--- src/rtl/fmc_adc_trig_pkg.sv ---
// Shared types and constants for the FMC-ADC trigger path.
// Used by the external trigger conditioner and the channel threshold triggers.
package fmc_adc_trig_pkg;

   typedef enum logic [1:0] {IDLE, DELAY, FIRE} t_ext_trig_state;

   localparam int unsigned C_SYNC_STAGES_DEF = 2;
   localparam int unsigned C_GLITCH_LEN_DEF  = 4;
   localparam int unsigned C_DLY_WIDTH_DEF   = 32;

   // Input-change to trig_p_o latency with zero programmed delay.
   function automatic int unsigned f_base_lat(input int unsigned sync_stages,
                                               input int unsigned glitch_len);
      return sync_stages + glitch_len + 1;
   endfunction

   localparam int unsigned C_BASE_LAT = f_base_lat(C_SYNC_STAGES_DEF, C_GLITCH_LEN_DEF);

endpackage

--- src/rtl/fmc_adc_glitch_filt.sv ---
// Synchroniser plus stability counter: the filtered level only follows the synced
// input after it has differed for g_GLITCH_LEN consecutive cycles.
module fmc_adc_glitch_filt
   import fmc_adc_trig_pkg::*;
#(
   parameter int unsigned g_SYNC_STAGES = C_SYNC_STAGES_DEF,
   parameter int unsigned g_GLITCH_LEN  = C_GLITCH_LEN_DEF
) (
   input  logic clk_i,
   input  logic rst_i,
   input  logic async_i,
   output logic filt_o
);

   localparam int unsigned C_CNT_W = $clog2(g_GLITCH_LEN + 1);
   localparam logic [C_CNT_W-1:0] C_CNT_MAX = C_CNT_W'(g_GLITCH_LEN - 1);

   logic [g_SYNC_STAGES-1:0] sync_d, sync_q;
   logic [C_CNT_W-1:0]       cnt_d, cnt_q;
   logic                     filt_d, filt_q;
   logic                     synced;

   assign synced = sync_q[g_SYNC_STAGES-1];

   always_comb begin
      sync_d = {sync_q[g_SYNC_STAGES-2:0], async_i};
      cnt_d  = '0;
      filt_d = filt_q;
      // Any sample equal to the filtered level restarts the count.
      if (synced != filt_q) begin
         if (cnt_q == C_CNT_MAX) begin
            filt_d = synced;
         end else begin
            cnt_d = cnt_q + C_CNT_W'(1);
         end
      end
   end

   always_ff @(posedge clk_i) begin
      if (rst_i) begin
         sync_q <= '0;
         cnt_q  <= '0;
         filt_q <= 1'b0;
      end else begin
         sync_q <= sync_d;
         cnt_q  <= cnt_d;
         filt_q <= filt_d;
      end
   end

   assign filt_o = filt_q;

endmodule

--- src/rtl/fmc_adc_ext_trig_cond.sv ---
// External trigger conditioner: filtered edge detect, programmable delay and a
// non-retriggerable 1-cycle output pulse with sticky overrun flag.
module fmc_adc_ext_trig_cond
   import fmc_adc_trig_pkg::*;
#(
   parameter int unsigned g_SYNC_STAGES = C_SYNC_STAGES_DEF,
   parameter int unsigned g_GLITCH_LEN  = C_GLITCH_LEN_DEF,
   parameter int unsigned g_DLY_WIDTH   = C_DLY_WIDTH_DEF
) (
   input  logic                   clk_i,
   input  logic                   rst_i,
   input  logic                   ext_trig_a_i,
   input  logic                   en_i,
   input  logic                   pol_i,
   input  logic [g_DLY_WIDTH-1:0] dly_i,
   input  logic                   ovr_clr_i,
   output logic                   trig_p_o,
   output logic                   busy_o,
   output logic                   ovr_o
);

   logic                   filt;
   logic                   filt_dly_d, filt_dly_q;
   logic                   edge_p_d, edge_p_q;
   t_ext_trig_state        state_d, state_q;
   logic [g_DLY_WIDTH-1:0] cnt_d, cnt_q;
   logic                   ovr_d, ovr_q;

   fmc_adc_glitch_filt #(
      .g_SYNC_STAGES (g_SYNC_STAGES),
      .g_GLITCH_LEN  (g_GLITCH_LEN)
   ) u_filt (
      .clk_i   (clk_i),
      .rst_i   (rst_i),
      .async_i (ext_trig_a_i),
      .filt_o  (filt)
   );

   always_comb begin
      filt_dly_d = filt;
      edge_p_d   = pol_i ? (filt_dly_q & ~filt) : (~filt_dly_q & filt);
      state_d    = state_q;
      cnt_d      = cnt_q;
      ovr_d      = ovr_q & ~ovr_clr_i;
      if (!en_i) begin
         state_d = IDLE;
      end else begin
         unique case (state_q)
            IDLE: begin
               if (edge_p_q) begin
                  if (dly_i == '0) begin
                     state_d = FIRE;
                  end else begin
                     cnt_d   = dly_i - g_DLY_WIDTH'(1);
                     state_d = DELAY;
                  end
               end
            end
            DELAY: begin
               // Set is applied after the clear so a coincident clear loses.
               if (edge_p_q) ovr_d = 1'b1;
               if (cnt_q == '0) begin
                  state_d = FIRE;
               end else begin
                  cnt_d = cnt_q - g_DLY_WIDTH'(1);
               end
            end
            FIRE: begin
               if (edge_p_q) ovr_d = 1'b1;
               state_d = IDLE;
            end
            default: state_d = IDLE;
         endcase
      end
   end

   always_ff @(posedge clk_i) begin
      if (rst_i) begin
         filt_dly_q <= 1'b0;
         edge_p_q   <= 1'b0;
         state_q    <= IDLE;
         cnt_q      <= '0;
         ovr_q      <= 1'b0;
      end else begin
         filt_dly_q <= filt_dly_d;
         edge_p_q   <= edge_p_d;
         state_q    <= state_d;
         cnt_q      <= cnt_d;
         ovr_q      <= ovr_d;
      end
   end

   assign trig_p_o = (state_q == FIRE);
   assign busy_o   = (state_q == DELAY);
   assign ovr_o    = ovr_q;

endmodule

--- config.mk ---
export PLATFORM = ihp-sg13g2
export DESIGN_NAME = fmc_adc_ext_trig_cond
export DESIGN_NICKNAME = d
export VERILOG_FILES = /design/src/rtl/fmc_adc_trig_pkg.sv /design/src/rtl/fmc_adc_glitch_filt.sv /design/src/rtl/fmc_adc_ext_trig_cond.sv
export SDC_FILE = /design/constraint.sdc
export NUM_CORES = 1
export LEC_CHECK = 0
export BUFFER_PORTS_ARGS = -buffer_cell sg13g2_buf_1
export CORE_ASPECT_RATIO = 1.25
export CORE_UTILIZATION = 40
export CTS_CLUSTER_SIZE = 7
export DETAILED_ROUTE_END_ITERATION = 10
export PLACE_DENSITY = 0.6
export SETUP_SLACK_MARGIN = 0.02
export SYNTH_ARGS = -nofsm -noshare
export SYNTH_HDL_FRONTEND = slang
export SYNTH_SLANG_ARGS = --single-unit
--- constraint.sdc ---
create_clock -name clk_i -period 3.3 [get_ports clk_i]
set_input_delay 0.165 -clock clk_i [delete_from_list [all_inputs] [get_ports clk_i]]
set_output_delay 0.165 -clock clk_i [all_outputs]
set_load 0.05 [all_outputs]
--- ihp-sg13g2_excerpts/config.mk ---
# From ihp-sg13g2/config.mk (excerpt)
# A value set with ?= is a default, which the design's own settings replace.
export DONT_USE_CELLS += \
sg13g2_lgcp_1 \
sg13g2_sighold \
sg13g2_slgcp_1 \
sg13g2_dfrbp_2
export IO_PLACER_V ?= Metal2
export IO_PLACER_H ?= Metal3
export MIN_ROUTING_LAYER    ?= Metal2
export MAX_ROUTING_LAYER    ?= Metal5
--- ihp-sg13g2_excerpts/tech.lef ---
# From ihp-sg13g2/lef/sg13g2_tech.lef (excerpt)
LAYER Metal2
  TYPE ROUTING ;
  DIRECTION VERTICAL ;
  PITCH 0.48 ;
  WIDTH 0.20 ;
END Metal2
LAYER Metal3
  TYPE ROUTING ;
  DIRECTION HORIZONTAL ;
  PITCH 0.42 ;
  WIDTH 0.20 ;
END Metal3
LAYER Metal4
  TYPE ROUTING ;
  DIRECTION VERTICAL ;
  PITCH 0.48 ;
  WIDTH 0.20 ;
END Metal4
LAYER Metal5
  TYPE ROUTING ;
  DIRECTION HORIZONTAL ;
  PITCH 0.42 ;
  WIDTH 0.20 ;
END Metal5
# From ihp-sg13g2/lef/sg13g2_stdcell.lef (excerpt)
SITE CoreSite
  CLASS CORE ;
  SIZE 0.48 BY 3.78 ;
END CoreSite
--- ihp-sg13g2_excerpts/setRC.tcl ---
# From ihp-sg13g2/setRC.tcl (excerpt)
# Resistance in kohm and capacitance in pF, per um of wire. Final timing uses extracted values instead.
set_layer_rc -layer Metal2 -resistance 2.53519E-03 -capacitance 1.69121E-04
set_layer_rc -layer Metal3 -resistance 1.54329E-03 -capacitance 1.82832E-04
set_layer_rc -layer Metal4 -resistance 6.31424E-04 -capacitance 1.66454E-04
set_layer_rc -layer Metal5 -resistance 6.84051E-04 -capacitance 8.57431E-05
set_wire_rc -signal -resistance 2.07259E-03 -capacitance 1.73072E-04
set_wire_rc -clock -resistance 2.48603E-03 -capacitance 1.44812E-04
--- ihp-sg13g2_excerpts/cells.lib ---
/* Parts of the Liberty data used for synthesis and timing (excerpt, values as in the source). It
   holds, for a selection of cell families, the type with the most total area after synthesis. Some
   cells of the worst setup path after synthesis are included. Some of that path's arcs have their
   delay table, with only the index points near the path's slews and loads. Of an arc's conditions,
   only those that set its delay on the path are kept. The other tables are samples, cut to their
   first index points. Other cells, attributes and tables are omitted. */
/* ihp-sg13g2/lib/sg13g2_stdcell_typ_1p20V_25C.lib */
library (sg13g2_stdcell_typ_1p20V_25C) {
  delay_model : table_lookup;
  capacitive_load_unit (1,pf);
  leakage_power_unit : "1pW";
  time_unit : "1ns";
  voltage_unit : "1V";
  nom_temperature : 25;
  nom_voltage : 1.2;
  operating_conditions (sg13g2_stdcell_typ_1p20V_25C) {
    process : 1;
    temperature : 25;
    voltage : 1.2;
  }
  lu_table_template (TIMING_DELAY_7x7ds1) {
    variable_1 : input_net_transition;
    variable_2 : total_output_net_capacitance;
  }
  power_lut_template (passive_POWER_7x1ds1) {
    variable_1 : input_transition_time;
  }
  cell (sg13g2_a21oi_1) {
    area : 9.072;
    cell_leakage_power : 114.477;
    pin (Y) {
      direction : "output";
      function : "!((A1*A2)+B1)";
    }
    pin (A1) {
      direction : "input";
      capacitance : 0.00301392;
      rise_capacitance : 0.00298592;
      fall_capacitance : 0.00304192;
    }
    pin (A2) {
      direction : "input";
      capacitance : 0.00304949;
      rise_capacitance : 0.00309582;
      fall_capacitance : 0.00300316;
    }
    pin (B1) {
      direction : "input";
      capacitance : 0.00287829;
      rise_capacitance : 0.0029488;
      fall_capacitance : 0.00280779;
    }
  }
  cell (sg13g2_buf_1) {
    area : 7.2576;
    pin (X) {
      direction : "output";
      function : "A";
      timing () {
        related_pin : "A";
        timing_sense : positive_unate;
        timing_type : combinational;
        cell_fall (TIMING_DELAY_7x7ds1) {
          index_1 ("0.0186, 0.0966");
          index_2 ("0.001, 0.0234");
          values ( \
            "0.0526983, 0.107891", \
            "0.0854813, 0.142136" \
          );
        }
      }
    }
    pin (A) {
      direction : "input";
      capacitance : 0.00226339;
      rise_capacitance : 0.00229273;
      fall_capacitance : 0.00223405;
    }
  }
  cell (sg13g2_dfrbpq_1) {
    area : 48.9888;
    cell_leakage_power : 510.516;
    pin (Q) {
      direction : "output";
      function : "IQ";
      timing () {
        related_pin : "CLK";
        timing_sense : non_unate;
        timing_type : rising_edge;
        cell_fall (TIMING_DELAY_7x7ds1) {
          index_1 ("0.0186, 0.0966, 0.174");
          index_2 ("0.001, 0.0234");
          values ( \
            "0.154285, 0.209118", \
            "0.191894, 0.246853", \
            "0.217177, 0.272107" \
          );
        }
      }
    }
    pin (CLK) {
      direction : "input";
      capacitance : 0.00276968;
      rise_capacitance : 0.00296935;
      fall_capacitance : 0.00253673;
      internal_power () {
        rise_power (passive_POWER_7x1ds1) {
          index_1 ("0.0186, 0.0966, 0.174");
          values ( \
            "0.0110468, 0.0106605, 0.0106869" \
          );
        }
      }
    }
    pin (D) {
      direction : "input";
      capacitance : 0.00141962;
      rise_capacitance : 0.00140953;
      fall_capacitance : 0.00142972;
    }
    pin (RESET_B) {
      direction : "input";
      capacitance : 0.00508666;
      rise_capacitance : 0.00509659;
      fall_capacitance : 0.00507838;
    }
    ff (IQ,IQN) {
      clear : "RESET_B'";
      clocked_on : "CLK";
      next_state : "D";
    }
  }
  cell (sg13g2_inv_8) {
    area : 18.144;
    pin (Y) {
      direction : "output";
      function : "!(A)";
      timing () {
        related_pin : "A";
        timing_sense : negative_unate;
        timing_type : combinational;
        cell_rise (TIMING_DELAY_7x7ds1) {
          index_1 ("0.0186, 0.0966, 0.174");
          index_2 ("0.001, 0.1872");
          values ( \
            "0.0163317, 0.0846279", \
            "0.0300496, 0.127015", \
            "0.0366033, 0.160663" \
          );
        }
      }
    }
    pin (A) {
      direction : "input";
      capacitance : 0.0224507;
      rise_capacitance : 0.0228521;
      fall_capacitance : 0.0220493;
    }
  }
  cell (sg13g2_mux2_1) {
    area : 18.144;
    cell_leakage_power : 246.339;
    pin (X) {
      direction : "output";
      function : "(!S*A0)+(S*A1)";
      timing () {
        related_pin : "S";
        timing_sense : negative_unate;
        timing_type : combinational;
        when : "(A0 * !A1)";
        cell_fall (TIMING_DELAY_7x7ds1) {
          index_1 ("0.0186, 0.0966");
          index_2 ("0.001, 0.0234");
          values ( \
            "0.138607, 0.204684", \
            "0.171992, 0.237997" \
          );
        }
      }
    }
    pin (A0) {
      direction : "input";
      capacitance : 0.00278055;
      rise_capacitance : 0.00282301;
      fall_capacitance : 0.00273808;
    }
    pin (A1) {
      direction : "input";
      capacitance : 0.00288461;
      rise_capacitance : 0.0029269;
      fall_capacitance : 0.00284232;
    }
    pin (S) {
      direction : "input";
      capacitance : 0.00505031;
      rise_capacitance : 0.00509659;
      fall_capacitance : 0.00500403;
    }
  }
  cell (sg13g2_nor3_1) {
    area : 9.072;
    pin (Y) {
      direction : "output";
      function : "!(A+B+C)";
      timing () {
        related_pin : "C";
        timing_sense : negative_unate;
        timing_type : combinational;
        cell_rise (TIMING_DELAY_7x7ds1) {
          index_1 ("0.0186, 0.0966");
          index_2 ("0.001, 0.0234");
          values ( \
            "0.05497, 0.255903", \
            "0.079928, 0.28532" \
          );
        }
      }
    }
    pin (A) {
      direction : "input";
      capacitance : 0.00301098;
      rise_capacitance : 0.00297013;
      fall_capacitance : 0.00305182;
    }
    pin (B) {
      direction : "input";
      capacitance : 0.00302226;
      rise_capacitance : 0.00301265;
      fall_capacitance : 0.00303188;
    }
    pin (C) {
      direction : "input";
      capacitance : 0.00289876;
      rise_capacitance : 0.00297618;
      fall_capacitance : 0.00282134;
    }
  }
  cell (sg13g2_o21ai_1) {
    area : 9.072;
    cell_leakage_power : 126.64;
    pin (Y) {
      direction : "output";
      function : "!((A1+A2)*B1)";
      timing () {
        related_pin : "A1";
        timing_sense : negative_unate;
        timing_type : combinational;
        cell_fall (TIMING_DELAY_7x7ds1) {
          index_1 ("0.0186, 0.0966");
          index_2 ("0.001, 0.0234");
          values ( \
            "0.0463427, 0.141384", \
            "0.0732122, 0.176555" \
          );
        }
      }
    }
    pin (A1) {
      direction : "input";
      capacitance : 0.00337155;
      rise_capacitance : 0.00346418;
      fall_capacitance : 0.00327892;
    }
    pin (A2) {
      direction : "input";
      capacitance : 0.0033406;
      rise_capacitance : 0.00352754;
      fall_capacitance : 0.00315366;
    }
    pin (B1) {
      direction : "input";
      capacitance : 0.00320963;
      rise_capacitance : 0.00329962;
      fall_capacitance : 0.00311964;
    }
  }
  cell (sg13g2_or3_1) {
    area : 12.7008;
    pin (X) {
      direction : "output";
      function : "(A+B+C)";
      timing () {
        related_pin : "B";
        timing_sense : positive_unate;
        timing_type : combinational;
        cell_fall (TIMING_DELAY_7x7ds1) {
          index_1 ("0.0186, 0.0966");
          index_2 ("0.001, 0.0234");
          values ( \
            "0.128107, 0.203094", \
            "0.156272, 0.231527" \
          );
        }
      }
    }
    pin (A) {
      direction : "input";
      capacitance : 0.00259423;
      rise_capacitance : 0.00260481;
      fall_capacitance : 0.00258366;
    }
    pin (B) {
      direction : "input";
      capacitance : 0.00252763;
      rise_capacitance : 0.00256438;
      fall_capacitance : 0.00249088;
    }
    pin (C) {
      direction : "input";
      capacitance : 0.00240308;
      rise_capacitance : 0.00249939;
      fall_capacitance : 0.00230678;
    }
  }
}
After elaboration in Yosys (flattened, before gate mapping). Index checks and enable logic that the tools add are counted.

Input port bits: 38. Register bits: 43.

Add/sub/neg operators: 3. Mux-type cells: 12. Bitwise operators: 8. Reductions and logical operators: 10. Equal/unequal tests: 8.

Operator list (number): $mux W32 (3); $logic_not A32 Y1 (2); $pmux W32 S2 (1); $sub A32 B1 Y32 const B (2); $mux W2 (3); $ne A2 B2 Y1 const B (3); $not A1 Y1 (5); $reduce_and A5 Y1 (1); $mux W1 (4); $pmux W2 S2 (1); $reduce_and A2 Y1 (2); $reduce_or A2 Y1 (2); $add A3 B1 Y3 const B (1); $and A1 B1 Y1 (3); $eq A3 B2 Y1 const B (1); $reduce_or A3 Y1 (1); $eq A2 B1 Y1 const B (1); $eq A2 B2 Y1 const B (1); $logic_not A2 Y1 (1); $ne A2 B1 Y1 const B (1); $reduce_bool A2 Y1 (1); $ne A1 B1 Y1 (1).

Longest topological paths before layout.
Depth in word-level cells: 5. Mapped depth: 12. Gate-level depth less buffers: 8.

By module. Synthesis repeated with hierarchy kept, for this count alone.

Cells, all modules: 486. Area, all modules: 6467.5 µm².

By module, submodules not included: fmc_adc_ext_trig_cond (cells each 466, area an instance 6015.8 µm², times used 1); fmc_adc_glitch_filt (cells each 20, area an instance 451.8 µm², times used 1).

Least setup slack after synthesis. Ideal clock, no wire load.

Path kind: register to register. Start: register state_q[1]. End: register cnt_q[17]. Data arrival time: 1478 ps. Path buffers: 4. Stages on the path, launching flop included: 13. Library setup time: 138 ps. Path slack: 1684 ps. Clock period less this slack: 1616 ps. Cell sequence: dfrbpq_1 -> nand2b_2 -> buf_8 -> inv_8 -> mux2_1 -> buf_2 -> or3_1 -> buf_1 -> or4_1 -> buf_1 -> nor3_1 -> o21ai_1 -> a221oi_1.

Cells in the longest elaborated chain, start to end: 3. Elaborated cells between the ends (all ways): 8. Those cells by class: 4 x eq/ne; 1 x mux; 3 x reduce/logical.

Ends and longest elaborated chain: from (decl) (line fmc_adc_ext_trig_cond.sv:25) `t_ext_trig_state state_d, state_q;`; from (signal assigned) (line fmc_adc_ext_trig_cond.sv:87) `state_q <= state_d;`; $eq A2 B1 Y1 / $logic_not A2 Y1 (equally long branches) (line fmc_adc_ext_trig_cond.sv:48) `unique case (state_q)`; $ne A2 B2 Y1 (no source line) / $reduce_bool A2 Y1 (equally long branches); $reduce_and A5 Y1 (no source line); to (signal assigned) (line fmc_adc_ext_trig_cond.sv:88) `cnt_q <= cnt_d;`; to (decl) (line fmc_adc_ext_trig_cond.sv:26) `logic [g_DLY_WIDTH-1:0] cnt_d, cnt_q;`.

Parallel ways exist; a longest one is shown, timed or not. A chain may end at the register's enable or synchronous reset.

Worst setup path after layout.
Start: register cnt_q[19]. End: register cnt_q[26].

Cells in the longest elaborated chain, start to end: 3. Elaborated cells between the ends (all ways): 6. Those cells by class: 1 x add/sub; 1 x eq/ne; 2 x mux; 2 x reduce/logical.

Ends and longest elaborated chain (line): $sub A32 B1 Y32 / $logic_not A32 Y1 (equally long branches) (fmc_adc_ext_trig_cond.sv:65, fmc_adc_ext_trig_cond.sv:62); $mux W32 / $ne A2 B2 Y1 (equally long branches); $pmux W32 S2 / $reduce_and A5 Y1 (equally long branches).

Parallel ways exist; a longest one is shown, timed or not. The select of a mux whose other input is x is not followed.

Use of the excerpt's cells after synthesis.
Instances and area: dfrbpq_1 (number 43, area 2106.5 µm²); a21oi_1 (number 57, area 517.1 µm²); o21ai_1 (number 38, area 344.7 µm²); mux2_1 (number 16, area 290.3 µm²); nor3_1 (number 26, area 235.9 µm²); buf_1 (number 24, area 174.2 µm²); or3_1 (number 8, area 101.6 µm²); inv_8 (number 1, area 18.1 µm²); types not in the excerpt (28) (number 275, area 2742.6 µm²); total (number 488, area 6531.0 µm²).

Cell delays on the worst setup path before layout. Ideal clock, no wire load.

Path kind: register to register. Launch clock arrival: 0.0000 ns.

Arcs: dfrbpq_1 (pins CLK -> Q, transitions rise -> fall, slew at the input 0.0000 ns, fanout 4, output load 0.0103 pF, arc delay 0.1680 ns, output arrival 0.1680 ns); nand2b_2 (pins A_N -> Y, transitions fall -> fall, slew at the input 0.0411 ns, fanout 1, output load 0.0084 pF, arc delay 0.1121 ns, output arrival 0.2801 ns); buf_8 (pins A -> X, transitions fall -> fall, slew at the input 0.0481 ns, fanout 6, output load 0.0395 pF, arc delay 0.0907 ns, output arrival 0.3708 ns); inv_8 (pins A -> Y, transitions fall -> rise, slew at the input 0.0312 ns, fanout 3, output load 0.0275 pF, arc delay 0.0289 ns, output arrival 0.3997 ns); mux2_1 (pins S -> X, transitions rise -> fall, slew at the input 0.0239 ns, fanout 1, output load 0.0026 pF, arc delay 0.1455 ns, output arrival 0.5452 ns); buf_2 (pins A -> X, transitions fall -> fall, slew at the input 0.0346 ns, fanout 7, output load 0.0260 pF, arc delay 0.1022 ns, output arrival 0.6474 ns); or3_1 (pins B -> X, transitions fall -> fall, slew at the input 0.0522 ns, fanout 1, output load 0.0022 pF, arc delay 0.1444 ns, output arrival 0.7918 ns); buf_1 (pins A -> X, transitions fall -> fall, slew at the input 0.0325 ns, fanout 7, output load 0.0223 pF, arc delay 0.1113 ns, output arrival 0.9030 ns); or4_1 (pins A -> X, transitions fall -> fall, slew at the input 0.0767 ns, fanout 1, output load 0.0022 pF, arc delay 0.2106 ns, output arrival 1.1136 ns); buf_1 (pins A -> X, transitions fall -> fall, slew at the input 0.0397 ns, fanout 4, output load 0.0123 pF, arc delay 0.0896 ns, output arrival 1.2032 ns); nor3_1 (pins C -> Y, transitions fall -> rise, slew at the input 0.0477 ns, fanout 1, output load 0.0035 pF, arc delay 0.0866 ns, output arrival 1.2898 ns); o21ai_1 (pins A1 -> Y, transitions rise -> fall, slew at the input 0.0898 ns, fanout 1, output load 0.0029 pF, arc delay 0.0797 ns, output arrival 1.3695 ns); a221oi_1 (pins B1 -> Y, transitions fall -> rise, slew at the input 0.0448 ns, fanout 1, output load 0.0014 pF, arc delay 0.1081 ns, output arrival 1.4776 ns).

Data arrival time: 1.4776 ns. Data required time: 3.1619 ns. Path slack: 1.6843 ns.

==> results.sh <==
export IMPL_post_route_period_util_pct=68.9
export IMPL_critPathKind="flip-flop to flip-flop"
export IMPL_power_density_nw_per_um2=157
export IMPL_min_path_type="input pin to flip-flop"
export IMPL_leakage_nw=564
export IMPL_crit_chain="nor3_1 > and4_1 > nand4_1 > a22oi_1 > buf_1 > buf_1 > nor2b_1 > or3_1 > a21oi_1"
export IMPL_fin_worst_skew_ps=5.53
export IMPL_synthCells=488
export IMPL_clkSinkCount=43
export IMPL_reg2reg_to="cnt_q[26]"
export IMPL_start_util_pct=41.1
export IMPL_antennaDiodeCount=0
export IMPL_first_iter_violations=328
export IMPL_yosysWarnings=1
export IMPL_tightest_slew_ps=471
export IMPL_maxCapViolCount=0
export IMPL_hpwl_um=12200
export IMPL_mostFrequentLayoutCells="buf_1 (73), a21oi_1 (57), dfrbpq_1 (43), tiehi (43), o21ai_1 (38)"
export IMPL_worst_setup_path_start_kind="flip-flop"
export IMPL_finalSetupViolCount=0
export IMPL_cp_arrival_ps=2330
export IMPL_crit_cells=9
export IMPL_synth_comb_area_leader="simple AND/OR/NAND/NOR gates"
export IMPL_max_stage_delay_ps=340
export IMPL_grt_max_degree=9
export IMPL_slowest_stage="a22oi_1"
export IMPL_final_cell_area_um2=7190
export IMPL_ir_drop_mv=3.14
export IMPL_synth_distinct_cells=36
export IMPL_first_global_vias=3676
export IMPL_drive_gt1_share_pct=2.78
export IMPL_rsz0062_at_grt="no"
export IMPL_rr_startpoint="cnt_q[19]"
export IMPL_numCtsBuffers=9
export IMPL_netlist_area_um2=6530
export IMPL_status="complete, no violations"
export IMPL_cts_setup_buffers=0
export IMPL_drt_pass1_iter_count=5
export IMPL_final_antenna_net_count=0
export IMPL_clock_latency_ps=180
export IMPL_die_y_um=178
export IMPL_power_mw=1.13
export IMPL_dieArea_um2=26600
export IMPL_cp_buffers_inverters=2
export IMPL_cts_resized=0
export IMPL_maxSlewViolCount=0
export IMPL_final_hold_viol_count=0
export IMPL_cts_tree="built"
export IMPL_portBuffers=40
export IMPL_period_minus_slack_ps=2270
export IMPL_drc=0
export IMPL_vias=3802
export IMPL_grt_pass1_wl_um=24300
export IMPL_crit_start="cnt_q[19]"
export IMPL_drv_fanout=0
export IMPL_slew_headroom_pct=81.2
export IMPL_grt_usage_pct=8.13
export IMPL_muxShareOfSynthArea_pct=4.44
export IMPL_wl_per_cell_um=26.9
export IMPL_die_w_um=149
export IMPL_clock_root_buffer="buf_8"
export IMPL_synthXorXnorAreaFrac_pct=1.78
export IMPL_setup_tns_ps=0
export IMPL_hold_buffers=0
export IMPL_cts_max_path_buffers=2
export IMPL_r2r_cells=9
export IMPL_layout_commonest_cell="buf_1"
export IMPL_clock_fmax_mhz=440
export IMPL_required_ps=3350
export IMPL_final_nets=611
export IMPL_synth_simple_area_share_pct=33.1
export IMPL_synth_flop_cell="dfrbpq_1"
export IMPL_crit_path_end="cnt_q[26]"
export IMPL_reg2reg_slack_ps=1030
export IMPL_cp_end_kind="flip-flop"
export IMPL_crit_fanout=8
export IMPL_io_pins=41
export IMPL_syn_to_final_growth_pct=10.0
export IMPL_clk_pin_slew_worst_paths_ps=30
export IMPL_routed_via_density=6.60
export IMPL_core_area_um2=15900
export IMPL_ctsHtreeMaxLevel=3
export IMPL_gp_congestion=0.525
export IMPL_routed_wl_um=15500
export IMPL_ys_seq_area_share_pct=32.3
export IMPL_num_rows=37
export IMPL_taps=0
export IMPL_crit_top_cell="buf_1"
export IMPL_placedInstanceArea_um2=6950
export IMPL_syn_avg_cell_area_um2=13.4
export IMPL_cp_top_family="simple AND/OR/NAND/NOR gates"
export IMPL_overflow=0
export IMPL_synth_compound_area_share_pct=20.3
export IMPL_ys_seq_elements=43
export IMPL_antenna_found_initial=0
-- metal layers --
layer / track usage [%] / wire length (um)
Metal5: 0 / 43
Metal4: 0.413 / 966
Metal3: 12.1 / 6550
Metal2: 21.0 / 7920
-- Yosys cell counts (7+ instances only) --
cell      count  area share [%]
a21oi_1      57             7.9
dfrbpq_1     43              32
o21ai_1      38             5.3
nor2_1       36             4.0
nand2_1      30             3.3
nor3_1       26             3.6
and2_1       25             3.5
buf_1        24             2.7
a22oi_1      21             3.5
nand3_1      20             2.8
inv_1        16             1.3
mux2_1       16             4.4
a21o_1       13             2.5
or2_1        13             1.8
nand4_1      12             2.0
nor2b_1      12             1.7
nor4_1       12             2.0
buf_2        11             1.5
nand2b_1      9             1.3
or3_1         8             1.6
or4_1         7             1.6
xnor2_1       7             1.6
-- registers in the layout (all words and copies together) (netlist names) --
signal and flops:
cnt_q 32, edge_p_q 1, filt_dly_q 1, ovr_o 1
state_q 2, u_filt.cnt_q 3, u_filt.filt_o 1, u_filt.sync_q 2
-- through the flow --
step                hold slack (ps)  setup slack [ps]  utilization [%]  std cells
floorplan                       246              1680                -        530
global placement                255              1110             43.7        562
detailed placement              258              1120             43.7        562
CTS                             119              1100             45.2        576
global route                    117               861             45.2        576
finish                          132              1030             45.2        576
-- kinds of logic after synthesis --
logic type | count (synthesis)
xor+xnor | 8
buf+inv | 58
compound gates | 134
mux | 16
simple gates | 228
flops | 43
other cells | 1
-- layout make-up --
class / instances / area, um^2
multi-input combinational: 386 / 3890
clock buffer: 9 / 212
inverter: 17 / 105
tie: 43 / 312
fill: 1010 / 8720
sequential: 43 / 2110
timing repair buffer: 73 / 530
clock inverter: 5 / 27.2
-- where the power goes --
group	internal [mW]	switching, mW
registers	0.707	0.000445
clock network	0.205	0.150
logic	0.0226	0.0418
-- how the worst min path moves through the flow --
stage / cells after the start / startpoint / to
floorplan: 1 / u_filt.sync_q[0] / u_filt.sync_q[1]
global placement: 1 / u_filt.sync_q[0] / u_filt.sync_q[1]
detailed placement: 1 / u_filt.sync_q[0] / u_filt.sync_q[1]
CTS: 2 / ext_trig_a_i / u_filt.sync_q[0]
global route: 2 / ext_trig_a_i / u_filt.sync_q[0]
finish: 2 / ext_trig_a_i / u_filt.sync_q[0]
(Power assumes the default switching activity.)
